**src/rtl/serial_sub_pkg.sv**
```systemverilog
// Shared types and constants for the
// bit-serial subtractor.
package serial_sub_pkg;

  typedef enum logic [1:0] {
    IDLE  = 2'd0,
    SHIFT = 2'd1,
    DONE  = 2'd2
  } sub_state_t;

  localparam int SUB_WIDTH_DEFAULT = 8;

endpackage

```
**src/rtl/full_subtractor.sv**
```systemverilog
// One-bit full subtractor cell:
// d = a - b - bin, with borrow out.
module full_subtractor (
  input  logic a,
  input  logic b,
  input  logic bin,
  output logic d,
  output logic bout
);

  always_comb begin
    d    = a ^ b ^ bin;
    bout = (~a & b) | (~(a ^ b) & bin);
  end

endmodule

```
**src/rtl/serial_subtractor8.sv**
```systemverilog
// Bit-serial a - b - bin, LSB first,
// behind a start/ready/done handshake.
module serial_subtractor8
  import serial_sub_pkg::*;
#(
  parameter int WIDTH = SUB_WIDTH_DEFAULT
) (
  input  logic             clk,
  input  logic             rst_n,
  input  logic             start,
  input  logic [WIDTH-1:0] a,
  input  logic [WIDTH-1:0] b,
  input  logic             bin,
  output logic             ready,
  output logic             done,
  output logic [WIDTH-1:0] diff,
  output logic             bout,
  output logic             ovf
);

  localparam int CW = $clog2(WIDTH);
  localparam logic [CW-1:0] LAST = CW'(WIDTH - 1);

  sub_state_t       state;
  sub_state_t       nxt;
  logic [CW-1:0]    cnt;
  logic [WIDTH-1:0] ra;
  logic [WIDTH-1:0] rb;
  logic [WIDTH-1:0] res;
  logic [WIDTH-1:0] res_nxt;
  logic             br;
  logic             am;
  logic             bm;
  logic             cd;
  logic             cb;
  logic             last;

  full_subtractor u_cell (
    .a    (ra[0]),
    .b    (rb[0]),
    .bin  (br),
    .d    (cd),
    .bout (cb)
  );

  assign last    = (cnt == LAST);
  assign res_nxt = {cd, res[WIDTH-1:1]};
  assign ready   = (state == IDLE);
  assign done    = (state == DONE);

  always_ff @(posedge clk or negedge rst_n) begin
    if (!rst_n) begin
      state <= IDLE;
    end else begin
      state <= nxt;
    end
  end

  always_comb begin
    nxt = state;
    unique case (state)
      IDLE:    if (start) nxt = SHIFT;
      SHIFT:   if (last) nxt = DONE;
      DONE:    nxt = IDLE;
      default: nxt = IDLE;
    endcase
  end

  always_ff @(posedge clk or negedge rst_n) begin
    if (!rst_n) begin
      cnt  <= '0;
      ra   <= '0;
      rb   <= '0;
      res  <= '0;
      br   <= 1'b0;
      am   <= 1'b0;
      bm   <= 1'b0;
      diff <= '0;
      bout <= 1'b0;
      ovf  <= 1'b0;
    end else begin
      unique case (state)
        IDLE: begin
          if (start) begin
            ra  <= a;
            rb  <= b;
            br  <= bin;
            am  <= a[WIDTH-1];
            bm  <= b[WIDTH-1];
            res <= '0;
            cnt <= '0;
          end
        end
        SHIFT: begin
          ra  <= ra >> 1;
          rb  <= rb >> 1;
          br  <= cb;
          res <= res_nxt;
          cnt <= cnt + CW'(1);
          // Results are published only on the final bit.
          if (last) begin
            diff <= res_nxt;
            bout <= cb;
            ovf  <= (am ^ bm) & (am ^ cd);
          end
        end
        default: begin
        end
      endcase
    end
  end

endmodule

```
**config.mk**
```make
export PLATFORM = asap7
export DESIGN_NAME = serial_subtractor8
export DESIGN_NICKNAME = d
export VERILOG_FILES = /design/src/rtl/serial_sub_pkg.sv /design/src/rtl/full_subtractor.sv /design/src/rtl/serial_subtractor8.sv
export SDC_FILE = /design/constraint.sdc
export NUM_CORES = 1
export LEC_CHECK = 0
export CORE_MARGIN = 1
export CORE_UTILIZATION = 30
export CORNER = TC
export CTS_BUF_LIST = BUFx8_ASAP7_75t_R
export CTS_CLUSTER_SIZE = 40
export DETAILED_ROUTE_END_ITERATION = 8
export DONT_BUFFER_PORTS = 1
export GPL_ROUTABILITY_DRIVEN = 0
export HOLD_SLACK_MARGIN = 6.0
export SLEW_MARGIN = 20
export SYNTH_ARGS = -nofsm -noshare
export SYNTH_HDL_FRONTEND = slang
export SYNTH_SLANG_ARGS = --single-unit
export TNS_END_PERCENT = 100
```
**constraint.sdc**
```tcl
# times in ps, capacitances in fF
create_clock -name clk -period 540 [get_ports clk]
set_clock_uncertainty 5 [all_clocks]
set_input_delay 27 -clock clk [delete_from_list [all_inputs] [get_ports clk]]
set_output_delay 27 -clock clk [all_outputs]
set_load 2 [all_outputs]
```
==> impl_metrics.csv, run 1 <==
group,metric,value,unit
clocking,cts_resized,0,
power_and_ir_drop,power_density,13320,nW/um^2
routing,routedLengthm2,198,um
synthesis,syn_area,28.99,um^2
setup_path,path_max_fanout,20,
timing,fin_crit_sh,62.23,%
setup_path,cp-end-kind,"flop",
setup_path,worstSetupStartpointType,"flop",
timing,max_freq,2.976,GHz
timing,slew_viol_final,0,
synthesis,ys_seq_area_share,53.62,%
die,core,95.00,um^2
synthesis,avgSynthCellArea,0.1567,um^2
setup_path,rr_worst_depth,4,
clocking,cts_tree,"done",
placed_design,dp_hpwl,342.2,um
die,rows,36,
die,die_x,11.83,um
clocking,clockBufferDepth,2,
setup_path,r2r_start,"state[0]$_DFFE_PN0P_",
die,start_util,30.51,%
routing,drt_iter0_markers,16,
global_routing,grt_usage,4.572,%
timing,tns,0,ps
setup_path,setup.worst_path.start,"state[0]$_DFFE_PN0P_",
timing,hold_viol,0,
timing,rsz0062_at_grt,"false",
placed_design,port_buffers,0,
finish,mostFrequentLayoutCells,"41 x DFFASRHQNx1, 41 x TIEHIx1, 30 x INVx1, 20 x BUFx2, 17 x AOI21x1",
finish,diodes,0,
clocking,clk_latency,48,ps
routing,wirelength,492,um
routing,wl_m4,48,um
routing,topRoutingLayerUsed,"M5",
global_routing,grt_max_degree,42,
clocking,cts_sinks,41,
routing,antenna_left,0,
die,design.die.area,139.9,um^2
setup_path,cp.required,566,ps
clocking,cts_htree_levels,2,
setup_path,critical_path_arrival,362,ps
routing,drt_first_pass_iters,2,
finish,finalInstanceArea,34.44,um^2
power_and_ir_drop,ir_drop,3.398,mV
setup_path,crit_type,"reg2reg",
clocking,numCtsBuffers,5,
die,dieHeight,11.83,um
global_routing,grt_pass1_wl,819,um
placed_design,place_ws,200.4,ps
finish,nFillCells,457,
finish,nets,263,
routing,route.detailed.drc,0,
timing,finalSetupViolCount,0,
setup_path,r2r_slack,204,ps
global_routing,grt_overflow_total,0,
hold_path,min_path_type,"in2async",
routing,viasPerCell,6.003,
synthesis,netlist_instances,185,
finish,drive_gt1_share,26.34,%
power_and_ir_drop,p_leak,19.66,nW
timing,slew_headroom,40.68,%
placed_design,placed_area,31.90,um^2
synthesis,synth.distinct_cells,25,
outcome,status,"completed",
timing,worst_pin_slew,189.8,ps
timing,period_needed,336.1,ps
clocking,root_buffer,"BUFx8",
routing,m3_wirelength,233,um
routing,via_count,1891,
clocking,cts.clk_slew.worst_paths,17,ps
global_routing,grt_pass1_vias,1664,
die,num_io_pins,32,
synthesis,synth_seq_cells,41,
timing,setup_ws,203.9,ps
run,max_cap_viol_count,0,
synthesis,ys_warn_count,1,
routing,routedWlPerCell,1.562,um
finish,area_growth_syn_to_layout,18.81,%
synthesis,synth_async_sr_flop_share,100.0,%
setup_path,reg2reg_to,"cnt[1]$_DFFE_PN0P_",
synthesis,synthFlopType,"DFFASRHQNx1",
setup_path,cp-endpoint,"cnt[1]$_DFFE_PN0P_",
==> what timing repair did <==
| item | 4_1_cts | 5_1_grt |
|---|---|---|
| setup buffers | 0 | 0 |
| hold endpoints to repair | 60 | 0 |
| hold buffers | 20 | 0 |
==> sequential cells by signal, indices dropped and copies added, names as in the netlist <==
signal / cells
cnt: 3
rb: 8
bm: 1
am: 1
ra: 8
br: 1
ovf: 1
bout: 1
res: 7
diff: 8
state: 2
==> logic make-up after synthesis <==
kind of cell,after synthesis,synth area share (%)
compound gates,62,24.70
buf+inv,43,8.501
flops,41,53.62
simple gates,37,12.32
fa+ha+maj,1,0.7042
other cells,1,0.1509
==> worst max-delay path, cell delays in order (launching register included) <==
cell and delay, ps:
DFFASRHQNx1 116, INVx2 40, OAI21x1 99, AO21x1 37, OA21x2 21
==> per-stage QoR <==
stage | hold WS, ps | total power [mW] | instances | utilization (%)
after global placement | 1.921 | 0.3913 | 287 | 33.58
after floorplan | 0.8373 | 0.3830 | 225 | -
after detailed placement | 1.862 | 0.3936 | 287 | 33.58
after CTS | 7.233 | 0.4626 | 315 | 36.25
after global routing | 6.564 | 0.4773 | 315 | 36.25
final | 3.628 | 0.4587 | 315 | 36.25
==> routing by layer <==
metal	vias to the layer above	global-route usage [%]
M6	0	0
M5	0	1.325
M2	1091	10.99
M1	686	-
M3	97	8.248
M4	17	2.065
M7	-	0
==> worst min-delay path by stage <==
stage	from	endpoint	slack, ps	cells after the start
finish	rst_n	diff[4]$_DFFE_PN0P_	4	1
global route	start	bm$_DFFE_PN0P_	7	2
CTS	start	bm$_DFFE_PN0P_	7	2
detailed placement	rst_n	diff[5]$_DFFE_PN0P_	2	0
global placement	rst_n	diff[6]$_DFFE_PN0P_	2	0
floorplan	rst_n	am$_DFFE_PN0P_	0.8	0
==> where the power goes <==
part | internal [mW] | switching, mW | leakage (nW) | total [mW]
Clock | 0.0334 | 0.0316 | 1.40 | 0.0650
Combinational | 0.0956 | 0.102 | 11.2 | 0.198
Sequential | 0.153 | 0.0428 | 7.07 | 0.196
Total | 0.282 | 0.177 | 19.7 | 0.459
==> cell usage after synthesis (2+ instances only) <==
library cell  number  share of area, %
OA21x2            11               3.9
OAI22x1            6               3.0
BUFx6f             2               1.0
BUFx3              4               1.2
OAI21x1            8               3.2
DFFASRHQNx1       41                54
BUFx2              4               1.0
AO21x1             3              0.91
INVx1             30               4.5
NAND2x1           13               3.9
OA211x2           16               6.4
OR3x1             16               4.8
AND2x2             3              0.91
AOI21x1           17               6.8
==> layout make-up <==
class | count | area, um^2 | area share (%)
timing repair buffer | 20 | 1.458 | 4.234
tap | 72 | 2.100 | 6.097
multi-input combinational | 100 | 10.94 | 31.75
clock inverter | 3 | 0.2041 | 0.5927
clock buffer | 5 | 0.8748 | 2.540
tie | 41 | 1.793 | 5.207
sequential | 41 | 15.54 | 45.13
inverter | 33 | 1.531 | 4.445
Note: power is estimated with default switching activity, not from simulation.
==> run 2: changes to the inputs <==
Clock period 540 ps to 320 ps, I/O delays scaled along.
==> impl_metrics.csv, run 2 (same netlist as run 1, synthesis figures left out) <==
group,metric,value,unit
timing,fin_crit_sh,86.22,%
finish,layout_commonest_cell,"BUFx2",
hold_path,min_path_type,"in2async",
finish,mostFrequentLayoutCells,"45 x BUFx2, 41 x DFFASRHQNx1, 41 x TIEHIx1, 30 x INVx1, 17 x AOI21x1",
setup_path,cp_cell_sequence,"OA21x2 > OA211x2 > AOI21x1 > BUFx2",
clocking,numCtsBuffers,5,
timing,tns,0,ps
routing,antenna_left,0,
routing,via_count,1944,
die,num_io_pins,32,
timing,slew_headroom,38.12,%
setup_path,path_max_fanout,24,
timing,rsz0062_at_grt,"false",
die,dieHeight,11.83,um
finish,diodes,0,
power_and_ir_drop,ir_drop,4.895,mV
finish,nFillCells,468,
setup_path,cp.required,346,ps
clocking,cts_tree,"done",
placed_design,port_buffers,0,
die,start_util,30.51,%
power_and_ir_drop,finalPower,0.8138,mW
setup_path,cp-end-kind,"flop",
placed_design,dp_hpwl,345.8,um
setup_path,worstSetupStartpointType,"flop",
power_and_ir_drop,p_leak,21.91,nW
global_routing,grt_overflow_total,0,
finish,nets,291,
setup_path,critPathMaxStageDelay,92,ps
clocking,root_buffer,"BUFx8",
die,die_x,11.83,um
global_routing,grt_pass1_wl,844,um
timing,period_needed,275.9,ps
setup_path,r2r_start,"state[1]$_DFFE_PN0P_",
setup_path,crit_type,"reg2reg",
timing,worst_pin_slew,198.0,ps
routing,viasPerCell,5.668,
timing,slew_viol_final,0,
finish,register_area,15.54,um^2
die,design.die.area,139.9,um^2
outcome,status,"completed",
setup_path,reg2reg_to,"rb[3]$_DFFE_PN0P_",
clocking,cts_sinks,41,
setup_path,cp_slowest_cell,"DFFASRHQNx1",
finish,area_growth_syn_to_layout,26.21,%
setup_path,critical_path_arrival,302,ps
global_routing,grt_usage,4.699,%
die,rows,36,
run,max_cap_viol_count,0,
timing,finalSetupViolCount,0,
clocking,clockBufferDepth,2,
power_and_ir_drop,power_density,22250,nW/um^2
finish,finalInstanceArea,36.58,um^2
routing,drt_iter0_markers,39,
finish,top_regs,"diff (8), ra (8), rb (8)",
clocking,cts.clk_slew.worst_paths,16,ps
routing,drt_first_pass_iters,3,
setup_path,r2r_slack,44,ps
clocking,cts_resized,0,
setup_path,rr_worst_depth,4,
timing,max_freq,3.625,GHz
routing,routedWlPerCell,1.493,um
routing,route.detailed.drc,0,
die,core,95.00,um^2
global_routing,grt_pass1_vias,1853,
finish,drive_gt1_share,33.95,%
finish,multi_input_area,10.94,um^2
clocking,clk_latency,48,ps
clocking,cts_htree_levels,2,
global_routing,grt_max_degree,42,
timing,hold_viol,0,
routing,wirelength,512,um
placed_design,placed_area,32.22,um^2
-- run 2: area by class of cell --
cell class,instances,area share [%]
inverters,33,4.185
flip-flops and latches,41,42.49
repair buffers,48,9.845
clock buffers,5,2.391
tie cells,41,4.902
multi-input cells,100,29.89
well taps,72,5.739
clock inverters,3,0.5580
-- run 2: timing repair --
item                                    CTS  global route
hold buffers                             45             0
endpoints found under the setup margin    0             0
setup buffers                             0             0
hold endpoints to repair                 61             0
-- run 2: through the flow --
| step | hold slack [ps] | instances | utilization, % | setup slack [ps] |
|---|---|---|---|---|
| after floorplan | -10.16 | 225 | - | 52.66 |
| after global placement | -9.135 | 290 | 33.92 | 48.15 |
| after detailed placement | -9.309 | 290 | 33.92 | 44.55 |
| after CTS | 6.755 | 343 | 38.51 | 44.23 |
| after global routing | 6.297 | 343 | 38.51 | 35.60 |
| final | 2.849 | 343 | 38.51 | 44.10 |
-- run 2: layer usage --
metal | GRT usage, % | up-vias | wire length [um]
M1 | - | 743 | -
M2 | 10.11 | 1096 | 197
M3 | 9.493 | 87 | 253
M4 | 2.239 | 18 | 47
M5 | 1.175 | 0 | 13
M6 | 0 | 0 | 0
M7 | 0 | - | 0
-- run 2: worst max path at each step --
stage | start | slack [ps] | to | cells after the start
final | state[1]$_DFFE_PN0P_ | 44 | rb[3]$_DFFE_PN0P_ | 4
after floorplan | rb[0]$_DFFE_PN0P_ | 53 | ovf$_DFFE_PN0P_ | 5
after CTS | state[1]$_DFFE_PN0P_ | 44 | rb[1]$_DFFE_PN0P_ | 4
after global routing | state[1]$_DFFE_PN0P_ | 36 | rb[3]$_DFFE_PN0P_ | 4
after detailed placement | state[1]$_DFFE_PN0P_ | 45 | ovf$_DFFE_PN0P_ | 5
after global placement | state[1]$_DFFE_PN0P_ | 48 | ovf$_DFFE_PN0P_ | 5
-- run 2: report_power, final --
group	leakage, nW	switching, mW	internal, mW	total (mW)
clock	1.40	0.0526	0.0563	0.109
combinational	13.4	0.190	0.191	0.381
sequential	7.07	0.0659	0.258	0.324
-- run 2: critical path, delay by kind of cell (launching register included) --
family	cells	cell delay [ps]
flip-flops	1	92
AO/OA/AOI/OAI	3	137
buffers and inverters	1	22
==> run 3: changes to the inputs <==
Settings changed: SYNTH_HIERARCHICAL set to 1, SYNTH_MINIMUM_KEEP_SIZE set to 0.
==> impl_metrics.csv, run 3 <==
group,metric,value,unit
synthesis,synth_top_area_cell,"DFFASRHQNx1",
timing,slew_viol_final,0,
setup_path,cp.required,345,ps
finish,nets,288,
clocking,cts_hold_buf,39,
routing,antenna_left,0,
die,num_io_pins,32,
timing,worst_pin_slew,184.4,ps
hold_path,min_path_type,"in2reg",
clocking,clockBufferDepth,2,
global_routing,grt_usage,4.638,%
outcome,status,"completed",
timing,slew_headroom,42.36,%
clocking,numCtsBuffers,5,
synthesis,synth_async_sr_flop_share,100.0,%
global_routing,grt_pass1_vias,1804,
timing,max_freq,3.444,GHz
power_and_ir_drop,power.switching,0.2987,mW
routing,wl_m4,53,um
timing,finalSetupViolCount,0,
placed_design,port_buffers,0,
timing,rsz0062_at_grt,"false",
routing,routedWlPerCell,1.476,um
timing,holdWs,8.952,ps
synthesis,avgSynthCellArea,0.1569,um^2
routing,m3_wirelength,234,um
routing,wirelength,502,um
synthesis,syn_area,29.50,um^2
finish,area_growth_syn_to_layout,23.93,%
routing,drt_first_pass_iters,2,
synthesis,synth_seq_cells,41,
die,core,96.05,um^2
synthesis,synth_common_cells,"41 x DFFASRHQNx1, 30 x INVx1, 16 x AOI21x1, 15 x OA211x2, 15 x OR3x1",
finish,mostFrequentLayoutCells,"41 x DFFASRHQNx1, 41 x TIEHIx1, 39 x BUFx2, 30 x INVx1, 16 x AOI21x1",
clocking,cts_resized,0,
finish,finish.utilization,38.05,%
power_and_ir_drop,finalPower,0.7985,mW
run,max_cap_viol_count,0,
setup_path,worstSetupStartpointType,"flop",
timing,fin_crit_sh,90.74,%
setup_path,crit_type,"reg2reg",
synthesis,synthMostInstantiatedCell,"DFFASRHQNx1",
die,design.die.area,142.0,um^2
routing,route.detailed.drc,0,
power_and_ir_drop,ir_drop,5.307,mV
global_routing,grt_max_degree,42,
timing,period_needed,290.4,ps
power_and_ir_drop,pwr-share-seq,40.1,%
power_and_ir_drop,power_density,21840,nW/um^2
power_and_ir_drop,power.share.clock,15.7,%
synthesis,synthFlopType,"DFFASRHQNx1",
finish,multi_input_area,10.95,um^2
setup_path,cp-end-kind,"flop",
clocking,clk_latency,48,ps
global_routing,grt_overflow_total,0,
clocking,cts_htree_levels,2,
die,start_util,30.71,%
finish,nFillCells,476,
clocking,cts_tree,"done",
synthesis,synthDominantCellAreaShare,52.69,%
routing,via_count,1909,
clocking,root_buffer,"BUFx8",
power_and_ir_drop,pwr-share-comb,44.2,%
synthesis,ys_seq_area_share,52.69,%
finish,finalInstanceArea,36.55,um^2
setup_path,critical_path_arrival,315,ps
synthesis,netlist_instances,188,
placed_design,dp_hpwl,339.5,um
synthesis,ys_warn_count,33,
clocking,cts.clk_slew.worst_paths,16,ps
finish,diodes,0,
synthesis,synthTopCellsByArea,"DFFASRHQNx1 53%, AOI21x1 6.3%, OA211x2 5.9%, INVx1 4.4%, OR3x1 4.4%",
routing,drt_iter0_markers,38,
clocking,post-cts-setup-buffer-count,0,
finish,drive_gt1_share,32.46,%
timing,hold_viol,0,
die,die_x,11.92,um
power_and_ir_drop,power_report.internal_total,0.4997,mW
global_routing,grt_pass1_wl,832,um
finish,top_regs,"diff (8), ra (8), rb (8)",
die,dieHeight,11.92,um
timing,tns,0,ps
power_and_ir_drop,switching_share,37.41,%
die,rows,36,
clocking,cts_sinks,41,
routing,viasPerCell,5.615,
setup_path,path_max_fanout,4,
finish,register_area,15.54,um^2
routing,routedLengthm2,203,um
power_and_ir_drop,p_leak,22.21,nW
synthesis,synth.distinct_cells,26,
placed_design,placed_area,32.43,um^2
run 3: cell count changes after synthesis, moves of 2 or more:
cell     before  now
AO21x1        3    6
BUFx12f       0    2
BUFx2         4    7
BUFx3         4    0
INVx3         1    3
run 3: final timing paths:
kind                              startpoint                  end  slack [ps]  cells after the start
max                        ra[0]$_DFFE_PN0P_      ovf$_DFFE_PN0P_          30                      6
min                                      bin       br$_DFFE_PN0P_           9                      3
max reg2reg                ra[0]$_DFFE_PN0P_      ovf$_DFFE_PN0P_          30                      6
min reg2reg                ra[7]$_DFFE_PN0P_    ra[7]$_DFFE_PN0P_          51                      1
max in group asynchronous              rst_n    ra[2]$_DFFE_PN0P_         262                      2
min in group asynchronous              rst_n  diff[3]$_DFFE_PN0P_          10                      2
run 3: layout make-up:
class	instances	area share [%]
Timing Repair Buffer	42	8.496
Clock inverter	1	0.1596
Clock buffer	7	3.351
Multi-Input combinational cell	101	29.96
Sequential cell	41	42.52
Inverter	35	4.866
Tap cell	72	5.744
Tie cell	41	4.906
run 3: worst max-delay path: stages, from the launching register on:
cell         delay (ps)
DFFASRHQNx1          65
INVx1                20
INVx3                10
FAx1                 83
OR3x1                40
OA211x2              37
AOI21x1              13
run 3: power groups by stage:
stage / Combinational [mW] / Clock (mW) / Sequential (mW)
3_5_place_dp: 0.339 / 0 / 0.324
5_1_grt: 0.370 / 0.132 / 0.326
2_1_floorplan: 0.336 / 0 / 0.308
6_report: 0.353 / 0.126 / 0.320
3_3_place_gp: 0.337 / 0 / 0.323
4_1_cts: 0.355 / 0.127 / 0.321
run 3: cells by family (layout without fill, tap and decap cells):
logic type	count (synthesis)	count (layout)	share of synthesized area, %
AO/OA/AOI/OAI	62	62	24.02
adder cells (fa/ha/maj)	1	1	0.6920
flip-flops	41	41	52.69
other	1	41	0.1483
AND/OR/NAND/NOR	38	38	12.41
buffers and inverters	45	85	10.03
run 3: per-layer routing:
layer	vias to the layer above	global-route usage, %	share of wire (%)
M7	-	0	0
M6	0	0	0
M5	0	1.198	2.2
M4	14	2.458	11
M3	92	8.900	47
M2	1067	10.26	40
M1	736	-	-
run 3: stage by stage:
| step | cells | setup WS (ps) |
|---|---|---|
| global placement | 293 | 34.91 |
| CTS | 340 | 29.20 |
| floorplan | 228 | 48.03 |
| finish | 340 | 29.65 |
| global route | 340 | 21.96 |
| detailed placement | 293 | 28.29 |
